==> config.mk <==
export PLATFORM = ihp-sg13g2
export DESIGN_NAME = apb_cmd_master
export DESIGN_NICKNAME = d
export VERILOG_FILES = /design/src/rtl/apb_cmd_master.sv
export SDC_FILE = /design/constraint.sdc
export NUM_CORES = 1
export LEC_CHECK = 0
export BUFFER_PORTS_ARGS = -buffer_cell sg13g2_buf_2
export CORE_UTILIZATION = 37
export CTS_CLUSTER_SIZE = 5
export DETAILED_ROUTE_END_ITERATION = 6
export GPL_TIMING_DRIVEN = 0
export PLACE_DENSITY = 0.71
export SKIP_CTS_REPAIR_TIMING = 1
export SKIP_LAST_GASP = 1
export SLEW_MARGIN = 25
export SYNTH_ARGS = -nofsm -noshare
export SYNTH_HDL_FRONTEND = slang
export SYNTH_SLANG_ARGS = --single-unit
==> constraint.sdc <==
create_clock -name CLK -period 1.2 [get_ports CLK]
set_input_delay 0 -clock CLK [delete_from_list [all_inputs] [get_ports CLK]]
set_output_delay 0 -clock CLK [all_outputs]
set_load 0.01 [all_outputs]
==> src/rtl/apb_cmd_master.sv <==
// Single-outstanding command-to-APB3 bridge: one command in, one APB transfer, one response out.
// Optional ACCESS-phase timeout is compiled in with `define APB_MASTER_TIMEOUT_EN.
module apb_cmd_master #(
    parameter int ADDR_W         = 32,
    parameter int DATA_W         = 32,
    parameter int TIMEOUT_CYCLES = 256
) (
    input  logic              CLK,
    input  logic              RST,
    input  logic              cmd_valid,
    output logic              cmd_ready,
    input  logic              cmd_write,
    input  logic [ADDR_W-1:0] cmd_addr,
    input  logic [DATA_W-1:0] cmd_wdata,
    output logic              rsp_valid,
    input  logic              rsp_ready,
    output logic [DATA_W-1:0] rsp_rdata,
    output logic              rsp_err,
    output logic              PSEL,
    output logic              PENABLE,
    output logic              PWRITE,
    output logic [ADDR_W-1:0] PADDR,
    output logic [DATA_W-1:0] PWDATA,
    input  logic              PREADY,
    input  logic              PSLVERR,
    input  logic [DATA_W-1:0] PRDATA,
    output logic [1:0]        state_dbg
);

    typedef enum logic [1:0] {
        IDLE   = 2'd0,
        SETUP  = 2'd1,
        ACCESS = 2'd2,
        RESP   = 2'd3
    } state_t;

    state_t state, state_nxt;
    logic   cmd_fire;
    logic   rsp_fire;
    logic   access_done;
    logic   timed_out;

    // Both channels transfer on a cycle where valid && ready; valid never waits on ready.
    assign cmd_ready   = (state == IDLE) && !RST;
    assign cmd_fire    = cmd_valid && cmd_ready;
    assign rsp_valid   = (state == RESP);
    assign rsp_fire    = rsp_valid && rsp_ready;
    assign PSEL        = (state == SETUP) || (state == ACCESS);
    assign PENABLE     = (state == ACCESS);
    assign access_done = (state == ACCESS) && PREADY;
    assign state_dbg   = state;

`ifdef APB_MASTER_TIMEOUT_EN
    localparam int CNT_W = $clog2(TIMEOUT_CYCLES + 1);
    logic [CNT_W-1:0] to_cnt;

    always_ff @(posedge CLK) begin
        if (RST) begin
            to_cnt <= '0;
        end else if (state == SETUP) begin
            to_cnt <= '0;
        end else if ((state == ACCESS) && !PREADY) begin
            to_cnt <= to_cnt + 1'b1;
        end
    end

    // The cycle that would bring the count to TIMEOUT_CYCLES is the last ACCESS cycle.
    assign timed_out = (state == ACCESS) && !PREADY && (to_cnt == CNT_W'(TIMEOUT_CYCLES - 1));
`else
    assign timed_out = 1'b0;
`endif

    always_ff @(posedge CLK) begin
        if (RST) begin
            state <= IDLE;
        end else begin
            state <= state_nxt;
        end
    end

    always_comb begin
        state_nxt = state;
        case (state)
            IDLE:    if (cmd_fire) state_nxt = SETUP;
            SETUP:   state_nxt = ACCESS;
            ACCESS:  if (access_done || timed_out) state_nxt = RESP;
            RESP:    if (rsp_fire) state_nxt = IDLE;
            default: state_nxt = IDLE;
        endcase
    end

    always_ff @(posedge CLK) begin
        if (RST) begin
            PWRITE    <= 1'b0;
            PADDR     <= '0;
            PWDATA    <= '0;
            rsp_rdata <= '0;
            rsp_err   <= 1'b0;
        end else begin
            if (cmd_fire) begin
                PWRITE <= cmd_write;
                PADDR  <= cmd_addr;
                PWDATA <= cmd_wdata;
            end
            if (access_done) begin
                rsp_rdata <= PWRITE ? '0 : PRDATA;
                rsp_err   <= PSLVERR;
            end else if (timed_out) begin
                rsp_rdata <= '0;
                rsp_err   <= 1'b1;
            end
        end
    end

endmodule

# == After elaboration in Yosys (flattened, before gate mapping) ==
# Index checks and enable logic that the tools add are counted.
# Widths: inputs -> output; s select.
# totals
reg_bits,100
inputBits,103
output_inout_bits,104
wordCells,27
# classes
mux,7
n_reduce_logical,8
n_eq_ne,6
# op_table
operator,n
$mux 32,2
$pmux 2 s4,1
$mux 2,3
$eq 2x2->1 const B,2
$logic_and 1x1->1,4
$ne 2x1->1 const B,2
$reduce_and 3->1,1
$eq 2x1->1 const B,1
$logic_not 2->1,1
$ne 2x2->1 const B,1
$logic_not 1->1,1
$logic_or 1x1->1,1
$mux 1,1

# == Depth between registers and ports, before layout ==
# Gate-level depths: netlist (run 1).
# depth
depth_word,5
depth_mapped,6
ltp_nobuf,3

# == Worst setup path after synthesis (run 1) ==
# Ideal clock, no wire load.
# synth_path
path_type,flip-flop to flip-flop
start,register state[1] (netlist: state_dbg[1])
end,register rsp_rdata[10]
slack_ns,0.236
path_buffers,2
stages_incl_launch_ff,6
t_arrival_ns,0.838
t_required_ns,1.074
cell_sequence,dfrbpq_1 -> nor2b_1 -> buf_1 -> buf_2 -> nand4_1 -> a21oi_1
# synth_between
elab_chain_cells,2
# synth_lines
item,line,source
start: declaration,37,"state_t state, state_nxt;"
start signal: assignment,77,state <= state_nxt;
$eq 2x2->1,-,
net PENABLE,20,"output logic PENABLE,"
$logic_and 1x1->1,50,assign access_done = (state == ACCESS) && PREADY;
end signal: assignment,106,rsp_rdata <= PWRITE ? '0 : PRDATA;
end: declaration,17,"output logic [DATA_W-1:0] rsp_rdata,"
# The timed path passes the listed nets, and every way through them passes these cells.
# A chain may end at the register's enable or synchronous reset.

# == Final worst setup path (run 1) ==
# layout_path
start,register state[0] (netlist: state_dbg[0])
end,register PADDR[24]
# layout_between
elab_chain_cells,3
# layout_lines
item,line,source
$logic_not 2->1,44,assign cmd_ready = (state == IDLE) && !RST;
$logic_and 1x1->1,44,
$logic_and 1x1->1,45,assign cmd_fire = cmd_valid && cmd_ready;
end signal: assignment,102,PADDR <= cmd_addr;
end: declaration,22,"output logic [ADDR_W-1:0] PADDR,"
# Every way passes these cells.

==> results.yml, run 1 <==
yosys:
  ys_types: 19
  synth.area.top_cells: "dfrbpq_1 61%, mux2_1 15%, nor2b_1 7.5%, nand4_1 4.3%, a21oi_1 3.7%"
  yosys.area.top_type: "dfrbpq_1"
  syn_avg_cell_area_um2: 21.4
  syn-instance-count: 376
  seq_area_frac_synth_pct: 61.0
  synth.top_cell.area_share_pct: 61.0
  syn_area_um2: 8040
  synth_warnings: 1
  synth_seq_cells: 100
timing:
  hold_viol_final: 0
  finalCriticalPeriod_ns: 1.13
  finalCritPeriodShare_pct: 94.6
  slew_headroom_pct: 89.6
  fmax_mhz: 881
  setup_slack_ns: 0.0651
  worst_pin_slew_ns: 0.261
  fin_setup_tns_ns: 0
  drv_slew: 0
  setup_viol: 0
  fanout_violations: 1
  clock_skew_ns: 0.0113
floorplan:
  taps: 0
  start_util_pct: 38.1
  die_h_um: 182
  die_w_um: 182
  io_pins: 207
  fp-row-count: 38
  core_um2: 21100
  die_area_um2: 33300
setup_path:
  start_kind: "flip-flop"
  arrival_ns: 1.31
  critical_path.endpoint_type: "flip-flop"
  setup.worst_path.start: "state_dbg[0]"
  r2r-start: "state_dbg[0]"
  crit_fanout: 8
  critPathKind: "reg2reg"
  worstPathRequired_ns: 1.38
final_layout:
  area_delta_synth_final_pct: 68.1
  layout_commonest_cell: "buf_2"
  antennaDiodeCount: 0
  fin_nets: 941
  layout_common_cells: "218 x buf_2, 102 x dlygate4sd3_1, 100 x tiehi, 98 x dfrbpq_1"
  drive_gt1_share_pct: 29.5
global_route:
  grt_usage_pct: 7.89
  grt_pass1_wl_um: 29500
  grt-ovfl-total: 0
  grt_max_degree: 17
  grt_pass1_vias: 4075
  antenna_found_initial: 0
cts:
  clk_latency_ns: 0.30
  htree_levels: 4
  cts_tree: "built"
  cts.clk_slew.worst_paths_ns: 0.03
  clockBufferDepth: 2
  cts.sinks: 100
  cts_root_buf: "buf_8"
  cts_made_buffers: 17
status:
  violations: "fanout limit"
  status: "complete, but fails checks"
power_and_ir_drop:
  p_per_area_nw_per_um2: 677
  ir_worst_vdd_v: 0.0110
  p_leak_nw: 602
routing:
  drcViolationCount: 0
  drt_iter0_drc: 209
  wl_per_cell_um: 26.5
  via_per_inst: 4.99
  wirelength_um: 22500
  dr.pass1.iters: 4
  detail-route-antenna-nets: 0
  via_count: 4235
min_path:
  hold_path_class: "in2reg"
  hp-start: "RST"
placement:
  dp_hpwl_um: 16100
  port_buffers: 204
  gp_congestion: 0.566
  place_ws_ns: -0.473
job:
  maxCapViolCount: 0
==> cells in the mapped netlist (all sizes together) <==
master / count
nor3: 1
and2: 1
dfrbpq: 100
nor2b: 66
nand2: 35
nand3b: 1
o21ai: 3
buf: 33
a21oi: 33
tiehi: 1
inv: 2
nor2: 1
mux2: 66
nand4: 32
xor2: 1
==> stage by stage <==
stage | instances | power (mW) | hold WS [ns] | cell area (um^2) | util, %
global placement | 679 | 5.80 | 0.145 | 10600 | 50.3
detailed placement | 710 | 5.86 | 0.153 | 10800 | 51.3
floorplan | 475 | 5.41 | 0.0712 | 8750 | -
global route | 848 | 9.43 | 0.0904 | 13500 | 64.0
finish | 848 | 9.14 | 0.0698 | 13500 | 64.0
CTS | 739 | 8.94 | -0.167 | 11600 | 55.2
==> flip-flops by register name, summed over array words and instances (netlist names) <==
signal / flops
PADDR: 32
PWDATA: 32
PWRITE: 1
rsp_err: 1
rsp_rdata: 32
state_dbg: 2
==> power by group <==
part | total [mW] | internal, mW | switching, mW
Combinational | 1.20 | 0.722 | 0.473
Sequential | 4.90 | 4.82 | 0.0801
Clock | 3.04 | 2.02 | 1.02
==> final timing paths <==
check                           cells after the start           end  slack (ns)
worst max-delay path                                8     PADDR[24]        0.07
worst min-delay path                                4    PWDATA[23]        0.07
worst max register to register                      8     PADDR[24]        0.07
worst min register to register                      2  rsp_rdata[7]        0.29
==> layout make-up <==
type | instances | area, um^2
Inverter | 2 | 10.9
Fill cell | 983 | 7590
Multi-Input combinational cell | 240 | 2790
Sequential cell | 100 | 4900
Tie cell | 100 | 726
Clock buffer | 17 | 749
Buffer | 33 | 341
Timing Repair Buffer | 344 | 3920
Clock inverter | 12 | 65.3
==> worst max-delay path: stages (launching register included) <==
cell and delay, ns:
dfrbpq_2 0.19, buf_8 0.08, nor3_2 0.13, nand2_2 0.11, buf_8 0.11, buf_16 0.08, buf_8 0.08, buf_4 0.10
mux2_1 0.14
==> metal layers <==
layer | track usage (%) | routed length (um) | part of all wire (%)
Metal2 | 19.8 | 12700 | 57
Metal4 | 0 | 560 | 2.5
Metal3 | 12.6 | 9220 | 41
Metal5 | 0 | 0 | 0
==> cell families after synthesis <==
kind of cell	Yosys count	share of synthesized area [%]
xor gates and xnor gates	1	0.181
muxes	66	14.9
and+or+nand+nor	137	15.6
other	1	0.0903
buffers and inverters	35	4.24
AOI/OAI and AO/OA	36	4.06
DFF	100	61.0
Note: power is estimated with default switching activity, not from simulation.
==> run 2: changes to the inputs <==
CELL_PAD_IN_SITES_DETAIL_PLACEMENT = 0   (was default)
CELL_PAD_IN_SITES_GLOBAL_PLACEMENT = 1   (was default)
PLACE_DENSITY = 0.86   (was 0.71)
==> results.yml, run 2 (same netlist as run 1, synthesis figures left out) <==
floorplan:
  io_pins: 207
  die_w_um: 182
  taps: 0
  start_util_pct: 38.1
  core_um2: 21100
  fp-row-count: 38
  die_area_um2: 33300
  die_h_um: 182
global_route:
  antenna_found_initial: 0
  grt_usage_pct: 7.86
  grt_max_degree: 17
  grt_pass1_wl_um: 29300
  grt_pass1_vias: 4020
  grt-ovfl-total: 0
cts:
  cts_made_buffers: 17
  cts.clk_slew.worst_paths_ns: 0.03
  clk_latency_ns: 0.29
  cts_root_buf: "buf_8"
  clockBufferDepth: 2
  cts.sinks: 100
  htree_levels: 4
  cts_tree: "built"
final_layout:
  multiInputGateArea_um2: 2790
  drive_gt1_share_pct: 29.3
  area_delta_synth_final_pct: 68.3
  regArea_um2: 4900
  fin_nets: 940
  fillers: 990
  layoutNonFillerInstCount: 847
  top_regs: "PADDR: 32 flops, PWDATA: 32 flops, rsp_rdata: 32 flops"
  fin_util_pct: 64.1
  antennaDiodeCount: 0
  layout_common_cells: "215 x buf_2, 102 x dlygate4sd3_1, 100 x tiehi, 98 x dfrbpq_1"
  layout_commonest_cell: "buf_2"
routing:
  wirelength_um: 22200
  via_per_inst: 4.95
  route.metal4.wl_um: 282
  wl_metal2_um: 12600
  drt_iter0_drc: 191
  drcViolationCount: 0
  via_count: 4191
  detail-route-antenna-nets: 0
  wl_metal3_um: 9340
  dr.pass1.iters: 4
  wl_per_cell_um: 26.2
timing:
  worst_pin_slew_ns: 0.240
  drv_slew: 0
  slew_headroom_pct: 90.4
  fin_setup_tns_ns: 0
  rsz0062_at_grt: "yes"
  setup_slack_ns: 0.0632
  fmax_mhz: 880
  clock_skew_ns: 0.00316
  hold_viol_final: 0
  fanout_violations: 1
  finalCritPeriodShare_pct: 94.7
  setup_viol: 0
  finalCriticalPeriod_ns: 1.14
setup_path:
  r2r_cells: 8
  critPathKind: "reg2reg"
  critical_path.endpoint_type: "flip-flop"
  rr_endpoint: "PADDR[19]"
  r2r_slack_ns: 0.06
  worstPathRequired_ns: 1.37
  crit_fanout: 8
  r2r-start: "state_dbg[0]"
  start_kind: "flip-flop"
  arrival_ns: 1.31
min_path:
  min_path_cells: 4
  hp-start: "RST"
  hold_end: "PADDR[2]"
  hold_path_class: "in2reg"
placement:
  gp_congestion: 0.572
  place_inst: 710
  dp_hpwl_um: 16400
  port_buffers: 204
  place_ws_ns: -0.457
power_and_ir_drop:
  clkPwrFrac_pct: 33.2
  swShare_pct: 17.0
  ir_worst_vdd_v: 0.00932
  p_comb_share_pct: 13.2
  seqPwrFrac_pct: 53.7
  p_per_area_nw_per_um2: 675
  p_leak_nw: 599
  p_int_mw: 7.57
  switching_power_mw: 1.56
job:
  maxCapViolCount: 0
status:
  status: "complete, but fails checks"
  violations: "fanout limit"
[run 2: cell count changes in the layout (fill, tap and decap cells not counted)]
cell and change:
buf_8 -1, buf_1 +1, buf_4 +1, buf_16 +1, buf_2 -3
[run 2: area by class of cell]
type                            count  share of cell area, %
Clock buffer                       17                   5.54
Clock inverter                     12                  0.483
Buffer                             33                   2.56
Sequential cell                   100                   36.3
Inverter                            2                 0.0805
Multi-Input combinational cell    240                   20.6
Tie cell                          100                   5.37
Timing Repair Buffer              343                   29.1
[run 2: power groups by stage]
stage,registers [mW],logic (mW),clock network (mW)
2_1_floorplan,4.97,0.441,0
3_3_place_gp,4.93,0.865,0
3_5_place_dp,4.94,0.920,0
4_1_cts,4.90,0.922,3.08
5_1_grt,4.92,1.29,3.21
6_report,4.90,1.20,3.03
[run 2: metrics by stage]
stage               area [um^2]  hold WS, ns  power, mW
finish                    13500       0.0581       9.13
global route              13500       0.0576       9.41
CTS                       11600       -0.166       8.91
detailed placement        10800        0.158       5.86
global placement          10600        0.143       5.80
floorplan                  8750       0.0712       5.41
[run 2: worst max-delay path by stage]
stage,startpoint,end,slack (ns),cells past startpoint
finish,state_dbg[0],PADDR[19],0.06,8
global route,state_dbg[0],PADDR[27],-0.02,8
CTS,state_dbg[0],PADDR[25],-0.47,8
detailed placement,state_dbg[0],PADDR[27],-0.46,8
global placement,state_dbg[1],rsp_rdata[27],0.12,5
floorplan,state_dbg[1],rsp_rdata[10],0.24,5
[run 2: worst max-delay path: stages, from the launching register on]
cell and delay (ns):
dfrbpq_2 0.19, buf_8 0.08, nor3_2 0.14, nand2_2 0.11
buf_8 0.11, buf_16 0.08, buf_8 0.08, buf_16 0.08
mux2_1 0.14
[run 2: layer usage]
metal | vias up | GRT usage (%) | part of all wire [%]
Metal1 | 2210 | - | -
Metal2 | 1913 | 19.3 | 57
Metal3 | 68 | 12.8 | 42
Metal4 | 0 | 0 | 1.3
Metal5 | - | 0 | 0
==> run 3: changes to the inputs <==
CORE_ASPECT_RATIO = 1.75   (was default)
MAX_ROUTING_LAYER = Metal4   (was default)
SETUP_SLACK_MARGIN = 0.4   (was default)
==> results.yml, run 3 (same netlist as run 1, synthesis figures left out) <==
cts:
  cts.clk_slew.worst_paths_ns: 0.03
  cts_root_buf: "buf_8"
  cts_made_buffers: 17
  clockBufferDepth: 2
  cts_tree: "built"
  clk_latency_ns: 0.30
  htree_levels: 4
  cts.sinks: 100
final_layout:
  area_delta_synth_final_pct: 78.4
  fin_util_pct: 67.1
  antennaDiodeCount: 0
  layoutNonFillerInstCount: 864
  fillers: 953
  multiInputGateArea_um2: 2800
  regArea_um2: 4900
  layout_common_cells: "207 x buf_2, 101 x dlygate4sd3_1, 100 x tiehi, 98 x dfrbpq_1, 66 x mux2_1"
  top_regs: "PADDR: 32 flops, PWDATA: 32 flops, rsp_rdata: 32 flops"
  final_area_um2: 14300
  fin_nets: 954
  layout_commonest_cell: "buf_2"
  drive_gt1_share_pct: 31.4
placement:
  dp_hpwl_um: 17500
  port_buffers: 204
  postPlaceCellArea_um2: 10900
  gp_congestion: 0.732
  place_ws_ns: -0.421
  place_inst: 710
global_route:
  antenna_found_initial: 0
  grt_max_degree: 17
  grtUsagemetal3_pct: 12.6
  globalRoutemetal2Util_pct: 21.8
  grt_pass1_vias: 4054
  busiest_layer: "Metal2"
  grt_use_metal4_pct: 0.153
  grt_usage_pct: 11.6
  grt-ovfl-total: 0
  grt_pass1_wl_um: 30400
floorplan:
  taps: 0
  die_h_um: 230
  die_w_um: 146
  io_pins: 207
  start_util_pct: 37.6
  die_area_um2: 33700
  core_um2: 21400
  fp-row-count: 51
setup_path:
  arrival_ns: 1.29
  path_buf_inv: 5
  worstPathCellList: "buf_8 > nor3_2 > nand2_2 > buf_8 > buf_16 > buf_16 > buf_16 > mux2_1"
  r2r-start: "state_dbg[0]"
  worstPathRequired_ns: 1.37
  cp_common_cell: "buf_16"
  r2r_slack_ns: 0.08
  rr_endpoint: "PWDATA[25]"
  crit_fanout: 8
  start_kind: "flip-flop"
  slowest_stage: "dfrbpq_2"
  critical_path.max_stage_delay_ns: 0.19
  path_delay_family: "buffers and inverters"
  r2r_cells: 8
  critical_path.endpoint_type: "flip-flop"
  critPathKind: "reg2reg"
min_path:
  hold_path_class: "in2reg"
  hp-start: "PREADY"
  hold_end: "state_dbg[0]"
  min_path_cells: 3
routing:
  dr.pass1.iters: 5
  wl_per_cell_um: 28.9
  drcViolationCount: 0
  via_count: 4536
  via_per_inst: 5.25
  wirelength_um: 25000
  drt_iter0_drc: 300
  detail-route-antenna-nets: 0
power_and_ir_drop:
  p_leak_nw: 591
  ir_worst_vdd_v: 0.00753
  p_per_area_nw_per_um2: 658
  power.total_mw: 9.43
timing:
  fmax_mhz: 897
  slew_headroom_pct: 91.1
  drv_slew: 0
  rsz0062_at_grt: "yes"
  whs_ns: 0.0301
  hold_viol_final: 0
  setup_viol: 0
  finalCriticalPeriod_ns: 1.12
  clock_skew_ns: 0.00503
  worst_pin_slew_ns: 0.222
  setup_slack_ns: 0.0849
  finalCritPeriodShare_pct: 92.9
  fanout_violations: 1
  fin_setup_tns_ns: 0
job:
  maxCapViolCount: 0
status:
  violations: "fanout limit"
  status: "complete, but fails checks"
==> run 3: worst max-delay path by stage <==
stage	from	endpoint	slack, ns	depth (start not counted)
final	state_dbg[0]	PWDATA[25]	0.08	8
after global routing	state_dbg[0]	PADDR[8]	0.04	8
after CTS	state_dbg[0]	PADDR[27]	-0.44	8
after detailed placement	state_dbg[0]	PADDR[27]	-0.42	8
after global placement	state_dbg[1]	PADDR[7]	0.22	5
after floorplan	state_dbg[1]	PADDR[0]	0.31	5
==> run 3: area by class of cell <==
cell class              count  area share [%]
plain buffers              33            4.09
clock buffers              20            5.38
clock inverters            12           0.456
inverters                   2          0.0886
multi-input cells         240            19.6
flip-flops and latches    100            34.2
tie cells                 100            5.06
repair buffers            357            31.2
==> run 3: report_power, final <==
group / switching (mW) / internal [mW]
Clock: 1.03 / 2.05
Sequential: 0.0813 / 4.82
Combinational: 0.536 / 0.906
Total: 1.65 / 7.78
==> run 3: layer usage <==
layer | part of all wire, % | routed length (um)
Metal5 | 0 | 0
Metal3 | 41 | 10100
Metal2 | 55 | 13800
Metal4 | 4.1 | 1010
==> run 3: tightest hold or removal path: stages <==
cell and delay (ns):
buf_1 0.12, o21ai_1 0.11, o21ai_1 0.05
